**src/rtl/csb_pkg.sv**
```systemverilog
// rtl/csb_pkg.sv - shared types and constants for the CSB requester arbiter
package csb_pkg;

    typedef enum logic [1:0] {
        IDLE     = 2'd0,
        ISSUE    = 2'd1,
        WAIT_RSP = 2'd2,
        RESPOND  = 2'd3
    } csb_arb_state_e;

    typedef struct packed {
        logic [15:0] addr;
        logic [31:0] wdat;
        logic        write;
        logic        nposted;
    } csb_req_t;

    localparam logic [31:0] CSB_ERR_DATA = 32'h0;

endpackage

```
**src/rtl/rr_arbiter.sv**
```systemverilog
// rtl/rr_arbiter.sv - combinational round-robin pick starting after the last winner
module rr_arbiter #(
    parameter int N = 2,
    localparam int IW = (N > 1) ? $clog2(N) : 1
) (
    input  logic [N-1:0]  req,
    input  logic [IW-1:0] last,
    output logic [N-1:0]  gnt,
    output logic [IW-1:0] gnt_idx,
    output logic          any
);

    logic [IW:0] idx;
    logic        found;

    // Scan last+1, last+2, ... wrapping modulo N; first requester seen wins.
    always_comb begin
        gnt     = '0;
        gnt_idx = '0;
        found   = 1'b0;
        idx     = '0;
        for (int k = 1; k <= N; k++) begin
            idx = {1'b0, last} + (IW+1)'(k);
            if (idx >= (IW+1)'(N)) begin
                idx = idx - (IW+1)'(N);
            end
            if (!found && req[idx[IW-1:0]]) begin
                found              = 1'b1;
                gnt[idx[IW-1:0]]   = 1'b1;
                gnt_idx            = idx[IW-1:0];
            end
        end
        any = found;
    end

endmodule

```
**src/rtl/csb_arbiter.sv**
```systemverilog
// rtl/csb_arbiter.sv - shares one CSB target among N_REQ requesters with response timeout
module csb_arbiter
    import csb_pkg::*;
#(
    parameter int N_REQ       = 2,
    parameter int TIMEOUT     = 1024,
    parameter bit POSTED_WAIT = 1'b1
) (
    input  logic                   clk,
    input  logic                   rst_n,
    input  logic [N_REQ-1:0]       req_valid_i,
    output logic [N_REQ-1:0]       req_ready_o,
    input  logic [N_REQ-1:0][15:0] req_addr_i,
    input  logic [N_REQ-1:0][31:0] req_wdat_i,
    input  logic [N_REQ-1:0]       req_write_i,
    input  logic [N_REQ-1:0]       req_nposted_i,
    output logic [N_REQ-1:0]       rsp_r_valid_o,
    output logic [N_REQ-1:0]       rsp_wr_complete_o,
    output logic [31:0]            rsp_r_data_o,
    output logic                   rsp_err_o,
    output logic                   csb_valid_o,
    input  logic                   csb_ready_i,
    output logic [15:0]            csb_addr_o,
    output logic [31:0]            csb_wdat_o,
    output logic                   csb_write_o,
    output logic                   csb_nposted_o,
    input  logic                   csb_r_valid_i,
    input  logic [31:0]            csb_r_data_i,
    input  logic                   csb_wr_complete_i
);

    localparam int IW = $clog2(N_REQ);
    localparam int CW = $clog2(TIMEOUT) + 1;
    localparam logic [CW-1:0] TMO_LAST = CW'(TIMEOUT - 1);

    csb_arb_state_e state, state_nxt;

    logic [N_REQ-1:0] gnt;
    logic [IW-1:0]    gnt_idx;
    logic             gnt_any;
    logic [IW-1:0]    last_grant;
    logic [IW-1:0]    cur_g;
    csb_req_t         cur_req;
    logic [CW-1:0]    tmo_cnt;
    logic [31:0]      rsp_data;
    logic             rsp_err;
    logic [N_REQ-1:0] g_onehot;
    logic             posted_done;
    logic             rsp_hit;
    logic             tmo_hit;

    rr_arbiter #(.N(N_REQ)) u_rr (
        .req     (req_valid_i),
        .last    (last_grant),
        .gnt     (gnt),
        .gnt_idx (gnt_idx),
        .any     (gnt_any)
    );

    assign g_onehot    = N_REQ'(1) << cur_g;
    assign posted_done = cur_req.write && !cur_req.nposted && !POSTED_WAIT;
    assign rsp_hit     = cur_req.write ? csb_wr_complete_i : csb_r_valid_i;
    assign tmo_hit     = (tmo_cnt >= TMO_LAST);

    always_ff @(posedge clk or negedge rst_n) begin
        if (!rst_n) begin
            state <= IDLE;
        end else begin
            state <= state_nxt;
        end
    end

    always_comb begin
        state_nxt = state;
        unique case (state)
            IDLE:     if (gnt_any) state_nxt = ISSUE;
            ISSUE:    if (csb_ready_i) state_nxt = posted_done ? IDLE : WAIT_RSP;
            WAIT_RSP: if (rsp_hit || tmo_hit) state_nxt = RESPOND;
            RESPOND:  state_nxt = IDLE;
            default:  state_nxt = IDLE;
        endcase
    end

    // The grant is gated by rst_n so no accept pulse leaks out while reset is held.
    always_comb begin
        req_ready_o       = '0;
        csb_valid_o       = 1'b0;
        rsp_r_valid_o     = '0;
        rsp_wr_complete_o = '0;
        unique case (state)
            IDLE:    if (rst_n) req_ready_o = gnt;
            ISSUE:   csb_valid_o = 1'b1;
            RESPOND: begin
                if (cur_req.write) rsp_wr_complete_o = g_onehot;
                else               rsp_r_valid_o     = g_onehot;
            end
            default: ;
        endcase
    end

    always_ff @(posedge clk or negedge rst_n) begin
        if (!rst_n) begin
            last_grant <= IW'(N_REQ - 1);
            cur_g      <= '0;
            cur_req    <= '0;
            tmo_cnt    <= '0;
            rsp_data   <= '0;
            rsp_err    <= 1'b0;
        end else begin
            if (state == IDLE && gnt_any) begin
                cur_g      <= gnt_idx;
                last_grant <= gnt_idx;
                cur_req    <= '{addr:    req_addr_i[gnt_idx],
                                wdat:    req_wdat_i[gnt_idx],
                                write:   req_write_i[gnt_idx],
                                nposted: req_nposted_i[gnt_idx]};
            end
            if (state == ISSUE && csb_ready_i) begin
                tmo_cnt <= '0;
            end else if (state == WAIT_RSP && tmo_cnt != {CW{1'b1}}) begin
                tmo_cnt <= tmo_cnt + CW'(1);
            end
            // A real response seen on the last counted cycle still beats the timeout.
            if (state == WAIT_RSP) begin
                if (rsp_hit) begin
                    rsp_err <= 1'b0;
                    if (!cur_req.write) rsp_data <= csb_r_data_i;
                end else if (tmo_hit) begin
                    rsp_err  <= 1'b1;
                    rsp_data <= CSB_ERR_DATA;
                end
            end
        end
    end

    assign csb_addr_o    = cur_req.addr;
    assign csb_wdat_o    = cur_req.wdat;
    assign csb_write_o   = cur_req.write;
    assign csb_nposted_o = cur_req.nposted;
    assign rsp_r_data_o  = rsp_data;
    assign rsp_err_o     = rsp_err;

endmodule

```
**config.mk**
```make
export PLATFORM = asap7
export DESIGN_NAME = csb_arbiter
export DESIGN_NICKNAME = d
export VERILOG_FILES = /design/src/rtl/csb_pkg.sv /design/src/rtl/rr_arbiter.sv /design/src/rtl/csb_arbiter.sv
export SDC_FILE = /design/constraint.sdc
export NUM_CORES = 1
export LEC_CHECK = 0
export BUFFER_PORTS_ARGS = -buffer_cell BUFx2_ASAP7_75t_R
export CORE_ASPECT_RATIO = 0.8
export CORE_MARGIN = 3
export CORE_UTILIZATION = 30
export CORNER = WC
export DETAILED_ROUTE_END_ITERATION = 8
export PLACE_DENSITY = 0.54
export RECOVER_POWER = 50
export SETUP_SLACK_MARGIN = 2.0
export SYNTH_ARGS = -nofsm -noshare
export SYNTH_HDL_FRONTEND = slang
export SYNTH_SLANG_ARGS = --single-unit
```
**constraint.sdc**
```tcl
# times in ps, capacitances in fF
create_clock -name clk -period 1000 [get_ports clk]
set_input_delay 0 -clock clk [delete_from_list [all_inputs] [get_ports clk]]
set_output_delay 0 -clock clk [all_outputs]
set_load 1 [all_outputs]
```
==> results of run 1 <==
-- layer usage --
metal / vias up / track usage (%)
M5: 0 / 4.11
M7: - / 0
M1: 3177 / -
M3: 599 / 10.8
M4: 166 / 3.41
M6: 0 / 0
M2: 4485 / 13.0
-- power by group through the flow --
stage               combinational (W)   clock, W  sequential [W]
floorplan                    0.000167          0        0.000156
global placement             0.000219          0        0.000165
detailed placement           0.000219          0        0.000165
CTS                          0.000241  0.0000524        0.000163
global route                 0.000260  0.0000548        0.000166
finish                       0.000244  0.0000510        0.000163
-- state kept, by name, summed over array words and instances, names as in the netlist, 2 cells and up --
| register | cells |
|---|---|
| csb_wdat_o | 32 |
| rsp_r_data_o | 32 |
| csb_addr_o | 16 |
| tmo_cnt | 11 |
| state | 2 |
-- critical path, stage by stage (launching register included) --
cell         delay (ps)
DFFASRHQNx1         137
AND2x4               99
AO211x2             141
AOI22x1             121
BUFx2               125
OAI21x1              38
BUFx2                36
-- cell usage in the layout (no fill, tap or decap), types with 5 or more instances in the layout --
master       count
OAI21x1         35
BUFx4           10
OA21x2          55
AND2x2           5
BUFx2          511
NAND2x1         88
TIEHIx1         98
OR3x1            7
AND3x1           9
DFFASRHQNx1     98
AO221x1         32
AO21x1          58
INVx1           96
OA211x2         53
-- logic make-up after synthesis --
| kind of cell | Yosys count | share of synthesized area (%) |
|---|---|---|
| AOI/OAI and AO/OA | 244 | 31.9 |
| DFF | 98 | 43.4 |
| other | 1 | 0.0511 |
| and+or+nand+nor | 129 | 13.9 |
| buffers and inverters | 159 | 10.7 |
-- area by class of cell --
| cell class | instances | share of cell area (%) |
|---|---|---|
| clock buffer | 11 | 1.02 |
| clock inverter | 3 | 0.229 |
| inverter | 99 | 3.46 |
| multi-input combinational | 373 | 30.8 |
| sequential | 98 | 29.2 |
| tap | 110 | 2.52 |
| tie | 98 | 3.37 |
| timing repair buffer | 513 | 29.4 |
-- worst paths after layout --
check	slack, ps	startpoint	endpoint	cells past startpoint
max in group asynchronous	791	rst_n	last_grant	6
max	263	csb_write_o	rsp_r_data_o[23]	6
min	7	csb_ready_i	tmo_cnt[9]	4
min in group asynchronous	67	rst_n	csb_wdat_o[11]	6
min reg2reg	97	tmo_cnt[6]	tmo_cnt[6]	1
max reg2reg	263	csb_write_o	rsp_r_data_o[23]	6
-- metrics by stage --
step	utilization [%]	instances	area (µm²)
6_report	45.5	1305	127
5_1_grt	45.5	1305	127
4_1_cts	43.7	1234	122
3_5_place_dp	37.7	1014	106
3_3_place_gp	37.7	1014	106
2_1_floorplan	-	728	89.8
==> flow_summary.toml, run 1 <==
[status]
status = "finished, violations left"
violations = "slew limit"

[cts]
cts_hold_buf = 206
clockBufferDepth = 2
h-tree-depth = 3
cts_setup_buffers = 0
cts-buffers-inserted = 9
clk_root_buffer_cell = "BUFx4"
cts_tree = "done"
cts_sinks = 98
clock_latency_ps = 99
path_clk_slew_ps = 44

[global_route]
grtUsageTotal_pct = 6.28
grt_pass1_wl_um = 4150
grt_max_degree = 69
grt-ovfl-total = 0
grt_pass1_vias = 7288

[floorplan]
ios = 229
core_um2 = 280
dieArea_um2 = 525
die_h_um = 21.1
placementRows = 55
die_w_um = 24.9
start_util_pct = 30.6

[synth]
syn_area_per_cell_um2 = 0.136
synth_flop_cell = "DFFASRHQNx1"
ys_warn_count = 1
yosysSeqAreaShare_pct = 43.4
netlist_instances = 631
synth.distinct_cells = 32
synth.top_cells.by_count = "DFFASRHQNx1 (98), INVx1 (97), NAND2x1 (88)"
yosys_register_bits = 98
yosys-top-cells-area = "DFFASRHQNx1 (43%), NAND2x1 (9.0%), OA211x2 (7.2%), OA21x2 (6.6%), AO21x1 (5.9%)"
synthDominantCellAreaShare_pct = 43.4
async_flop_share_pct = 100
yosysMostFrequentCell = "DFFASRHQNx1"
synth_area_um2 = 85.5
yosys.area.top_type = "DFFASRHQNx1"

[timing]
fin_skew_ps = 8.17
setup-violations-final = 0
min_period_ps = 737
worstMarginPinSlew_ps = 441
fmax_mhz = 1360
finalCritPeriodShare_pct = 73.7
fin_ws_ps = 263
finalSetupTns_ps = 0
rsz0062_at_grt = "false"
max-slew-margin-rel_pct = -37.8
holdWs_ps = 7.01
finalHoldViolations = 0
slew_viol_final = 63

[power]
leakage_nw = 1300
power_w = 0.000458
switching_power_w = 0.000175
power_frac_clock_pct = 11.1
pwr-share-comb_pct = 53.3
power_frac_seq_pct = 35.6
power_density_nw_per_um2 = 3590
internal-power_w = 0.000282
p_sw_share_pct = 38.2
peakVddDrop_mv = 0.992

[worst_setup_path]
worstPathArrival_ps = 810
start_kind = "flip-flop"
end_kind = "flip-flop"
path_class = "flip-flop to flip-flop"
worstPathRequired_ps = 1073
crit_fanout = 35

[routing]
vias_per_cell = 6.46
drt_iter0_markers = 276
wl_um = 2910
wl_m4_um = 375
ant_nets = 0
dr_wl_m3_um = 1210
vias = 8427
wl_m2_um = 1020
drc_errors = 0
drtPass1Iterations = 4
wl_per_cell_um = 2.23
dr.max_layer_used = "M5"

[final_layout]
seqCellArea_um2 = 37.1
diodes = 0
drive_above_1_share_pct = 54.2
area_growth_pct = 48.8
multi_input_area_um2 = 39.2
nNetsFinal = 1331
fillers = 1535

[job]
max-cap-violations = 0

[placement]
io_buffers = 228
gp_congestion = 0.544
place_ws_ps = 301
hpwl_um = 2090

[hold_path]
hold_class = "input pin to flip-flop"
Note: power is estimated with default switching activity, not from simulation.
==> run 2: changes to the inputs <==
Settings changed: ABC_AREA from default to 1, PLACE_DENSITY 0.54 to 0.55.
Clock period 1000 ps to 740 ps, I/O delays scaled along.
==> flow_summary.toml, run 2 <==
[routing]
wl_m4_um = 287
wl_m2_um = 929
vias = 8172
drc_errors = 0
vias_per_cell = 5.71
wl_um = 2860
wl_per_cell_um = 2.00
drtPass1Iterations = 3
dr_wl_m3_um = 1300
drt_iter0_markers = 139
ant_nets = 0

[cts]
cts-buffers-inserted = 9
clockBufferDepth = 2
cts_tree = "done"
cts_sinks = 98
cts_setup_buffers = 0
cts-resized-gates = 0
h-tree-depth = 3
path_clk_slew_ps = 47
clk_root_buffer_cell = "BUFx4"
clock_latency_ps = 100

[timing]
fmax_mhz = 1620
worstMarginPinSlew_ps = 415
setup-violations-final = 0
finalHoldViolations = 0
rsz0062_at_grt = "false"
slew_viol_final = 59
min_period_ps = 617
max-slew-margin-rel_pct = -29.7
finalSetupTns_ps = 0
fin_skew_ps = 8.74
finalCritPeriodShare_pct = 83.3

[worst_setup_path]
critical_path.slowest_cell = "DFFASRHQNx1"
rr_startpoint = "state[0]"
end_kind = "primary output"
worstPathRequired_ps = 740
path_class = "flip-flop to primary output"
start_kind = "flip-flop"
crit_fanout = 35
max_stage_delay_ps = 129
worstPathArrival_ps = 617
reg2reg_depth = 8
startpoint = "state[0]"
cp_cell_sequence = "NAND2x1 > OR2x2 > INVx4 > BUFx3 > AND3x1 > BUFx2"

[power]
power_frac_seq_pct = 31.0
peakVddDrop_mv = 1.75
pwr-share-comb_pct = 59.3
internal-power_w = 0.000452
switching_power_w = 0.000303
power_density_nw_per_um2 = 5500
power_frac_clock_pct = 9.7
leakage_nw = 1400
p_sw_share_pct = 40.1

[synth]
ys_warn_count = 1
synth_area_um2 = 82.1
yosys.area.top_type = "DFFASRHQNx1"
yosys_register_bits = 98
netlist_instances = 575
yosysSeqAreaShare_pct = 45.2
async_flop_share_pct = 100
yosysMostFrequentCell = "OAI21x1"
synth.distinct_cells = 26
syn_area_per_cell_um2 = 0.143
yosys-top-cells-area = "DFFASRHQNx1 (45%), OAI21x1 (17%), OAI22x1 (7.1%), NOR2x1 (5.9%), INVx1 (5.6%)"
synthDominantCellAreaShare_pct = 45.2
synth_flop_cell = "DFFASRHQNx1"
synth.top_cells.by_count = "OAI21x1 (118), INVx1 (105), DFFASRHQNx1 (98)"

[final_layout]
nNetsFinal = 1460
fin_area_um2 = 137
final_cell_mix = "BUFx2 (667), OAI21x1 (118), INVx1 (102), DFFASRHQNx1 (98), TIEHIx1 (98)"
layout_commonest_cell = "BUFx2"
area_growth_pct = 67.3
diodes = 0
drive_above_1_share_pct = 55.4

[placement]
gp_congestion = 0.544
io_buffers = 228
hpwl_um = 2000
dpl_cell_area_um2 = 104

[floorplan]
core_um2 = 264
die_h_um = 20.8
die_w_um = 24.5
placementRows = 53
dieArea_um2 = 509
ios = 229
start_util_pct = 31.1

[hold_path]
hold_class = "input pin to flip-flop"
min-delay-start = "req_addr_i[16]"
holdPathStages = 6

[status]
status = "finished, violations left"
violations = "slew limit"

[global_route]
grtUsageTotal_pct = 6.13
grt_pass1_vias = 6935
grt_pass1_wl_um = 3870
grt_max_degree = 59
grt-ovfl-total = 0

[job]
max-cap-violations = 0
==> run 2: cell count changes after synthesis, moves of 39 or more <==
cell / before / now
AO21x1: 58 / 13
NAND2x1: 88 / 49
NOR2x1: 4 / 55
OA211x2: 53 / 0
OA21x2: 55 / 2
OAI21x1: 35 / 118
OAI22x1: 0 / 40
==> run 2: routing by layer <==
layer  part of all wire, %  global-route usage [%]  vias to the layer above
M2                      33                    11.0                     4292
M5                      12                    5.25                        0
M3                      46                    11.0                      456
M4                      10                    3.21                      189
M7                       0                       0                        -
M6                       0                       0                        0
M1                       -                       -                     3235
==> run 2: critical path: cells and delay by family, from the launching register on <==
family / cells / cell delay [ps]
buffers and inverters: 3 / 219
AND/OR/NAND/NOR: 3 / 158
flip-flops: 1 / 129
==> run 2: cell type report <==
cell class / instances / area (µm²)
Sequential cell: 98 / 37.1
Clock inverter: 4 / 0.612
Inverter: 105 / 4.68
Clock buffer: 12 / 1.37
Multi-Input combinational cell: 336 / 36.9
Tie cell: 98 / 4.29
Timing Repair Buffer: 673 / 49.3
Tap cell: 106 / 3.09
Fill cell: 1366 / 127
==> run 2: power by group through the flow <==
stage / Clock (W) / Combinational, W / Sequential (W)
6_report: 0.0000730 / 0.000448 / 0.000234
5_1_grt: 0.0000788 / 0.000475 / 0.000238
4_1_cts: 0.0000747 / 0.000401 / 0.000234
3_5_place_dp: 0 / 0.000345 / 0.000238
3_3_place_gp: 0 / 0.000344 / 0.000238
2_1_floorplan: 0 / 0.000247 / 0.000233
==> run 2: stage by stage <==
| step | power (W) | hold slack (ps) | std cells | setup WS (ps) | utilization [%] |
|---|---|---|---|---|---|
| floorplan | 0.000479 | -42.8 | 672 | 319 | - |
| global placement | 0.000582 | 38.0 | 980 | 190 | 39.2 |
| detailed placement | 0.000583 | 38.2 | 980 | 184 | 39.2 |
| CTS | 0.000710 | -77.8 | 1196 | 119 | 45.5 |
| global route | 0.000792 | -0.351 | 1432 | 91.5 | 52.0 |
| finish | 0.000756 | 5.34 | 1432 | 123 | 52.0 |
==> run 2: kinds of logic after synthesis <==
kind of cell	share of synthesized area [%]
buffers and inverters	9.79
XOR/XNOR	0.586
other	0.0533
AO/OA/AOI/OAI	28.4
AND/OR/NAND/NOR	15.9
flip-flops	45.2
==> run 2: path summary, 6_finish.rpt <==
check | to | slack, ps
setup reg to reg | csb_wdat_o[10] | 138
hold / removal | csb_addr_o[0] | 5
max in group asynchronous | last_grant | 489
min in group asynchronous | csb_wdat_o[4] | 68
setup / recovery | req_ready_o[1] | 123
hold reg to reg | tmo_cnt[9] | 80
==> run 2: timing repair <==
action	4_1_cts	5_1_grt
hold buffers	200	236
endpoints found under the setup margin	0	0
hold endpoints to repair	132	118
==> run 3: changes to the inputs <==
Settings changed: PLACE_DENSITY 0.55 to 0.57.
Clock period 740 ps to 505 ps, I/O delays scaled along.
==> flow_summary.toml, run 3 (same netlist as run 2, synthesis figures left out) <==
[status]
status = "completed"

[worst_setup_path]
end_kind = "primary output"
critical_path.slowest_cell = "DFFASRHQNx1"
start_kind = "flip-flop"
max_stage_delay_ps = 102
rr_startpoint = "tmo_cnt[0]"
worstSetupEndpoint = "req_ready_o[1]"
crit_fanout = 21
startpoint = "state[1]"
reg2reg_depth = 10
cp_cell_sequence = "NAND2x1 > OR2x2 > INVx4 > BUFx6f > AND3x1 > BUFx2"
r2r_slack_ps = 34
worstPathRequired_ps = 505
worstPathArrival_ps = 478
path_class = "flip-flop to primary output"
r2r_end = "rsp_r_data_o[11]"

[floorplan]
die_w_um = 24.5
core_um2 = 264
die_h_um = 20.8
placementRows = 53
ios = 229
start_util_pct = 31.1
dieArea_um2 = 509

[global_route]
grt_pass1_wl_um = 3980
grt_pass1_vias = 7039
grtUsageTotal_pct = 6.29
grt-ovfl-total = 0
grt_max_degree = 52

[placement]
dp_cells = 991
hpwl_um = 2020
io_buffers = 228
gp_congestion = 0.548

[cts]
cts_sinks = 98
cts-resized-gates = 0
path_clk_slew_ps = 48
clock_latency_ps = 101
clockBufferDepth = 2
clk_root_buffer_cell = "BUFx4"
cts_tree = "done"
cts-buffers-inserted = 9
h-tree-depth = 3

[power]
power_density_nw_per_um2 = 8050
leakage_nw = 1460
power_w = 0.00113
peakVddDrop_mv = 2.05

[routing]
vias = 8410
wl_um = 2920
wl_per_cell_um = 1.99
ant_nets = 0
drtPass1Iterations = 4
drt_iter0_markers = 114
vias_per_cell = 5.74
drc_errors = 0

[timing]
slew_viol_final = 0
finalSetupTns_ps = 0
finalHoldViolations = 0
setup-violations-final = 0
holdWs_ps = 6.17
worstMarginPinSlew_ps = 296
min_period_ps = 478
max-slew-margin-rel_pct = 7.62
rsz0062_at_grt = "false"
fmax_mhz = 2090
fin_skew_ps = 9.08
finalCritPeriodShare_pct = 94.6

[final_layout]
layout_commonest_cell = "BUFx2"
nNetsFinal = 1493
fin_util_pct = 53.2
diodes = 0
stdcell_count = 1465
area_growth_pct = 71.2
drive_above_1_share_pct = 56.4
final_cell_mix = "BUFx2 (688), OAI21x1 (118), INVx1 (102), DFFASRHQNx1 (98), TIEHIx1 (98)"

[hold_path]
hold_class = "input pin to flip-flop"

[job]
max-cap-violations = 0
==> run 3: metrics by stage <==
stage                     cell area (µm²)  worst slack [ps]
after global placement                105              47.3
after detailed placement              105              40.8
final                                 141              27.2
after floorplan                      86.3              83.7
after CTS                             122              12.9
after global routing                  141              4.44
==> run 3: power breakdown <==
part | internal [W] | switching [W] | leakage [nW]
Sequential | 0.000292 | 0.0000484 | 220
Clock | 0.0000472 | 0.0000667 | 34.3
Combinational | 0.000339 | 0.000338 | 1210
==> run 3: worst max-delay path: cells and delay by family (launching register included) <==
family / cells / cell delay, ps
buffers and inverters: 3 / 150
flip-flops: 1 / 102
AND/OR/NAND/NOR: 3 / 117
==> run 3: repair_timing <==
action	4_1_cts	5_1_grt
pin swaps	0	1
hold buffers	204	244
setup endpoints to repair	1	7
setup buffers	2	8
endpoints found under the hold margin	119	79
==> run 3: cell type report <==
type	count	area, µm²
Fill cell	1371	124
Multi-Input combinational cell	336	36.9
Timing Repair Buffer	706	52.3
Inverter	105	4.68
Sequential cell	98	37.1
Clock inverter	4	0.685
Tie cell	98	4.29
Tap cell	106	3.09
Clock buffer	12	1.47
==> run 3: worst min-delay path by stage <==
stage	start	endpoint	slack [ps]	cells past startpoint
6_report	req_wdat_i[46]	csb_wdat_o[14]	6	6
3_3_place_gp	rst_n	csb_wdat_o[16]	33	1
3_5_place_dp	rst_n	csb_wdat_o[21]	32	1
5_1_grt	req_wdat_i[46]	csb_wdat_o[14]	-0.6	6
2_1_floorplan	rst_n	last_grant	-43	0
4_1_cts	req_wdat_i[7]	csb_wdat_o[7]	-80	3
==> run 3: routing by layer <==
metal / routed length, µm / global-route usage, % / share of wire (%) / vias to the layer above
M4: 283 / 3.01 / 9.7 / 194
M7: 0 / 0 / 0 / -
M5: 328 / 4.86 / 11 / 4
M3: 1380 / 11.5 / 47 / 482
M6: 0 / 0 / 0 / 0
M2: 927 / 11.9 / 32 / 4429
M1: - / - / - / 3301
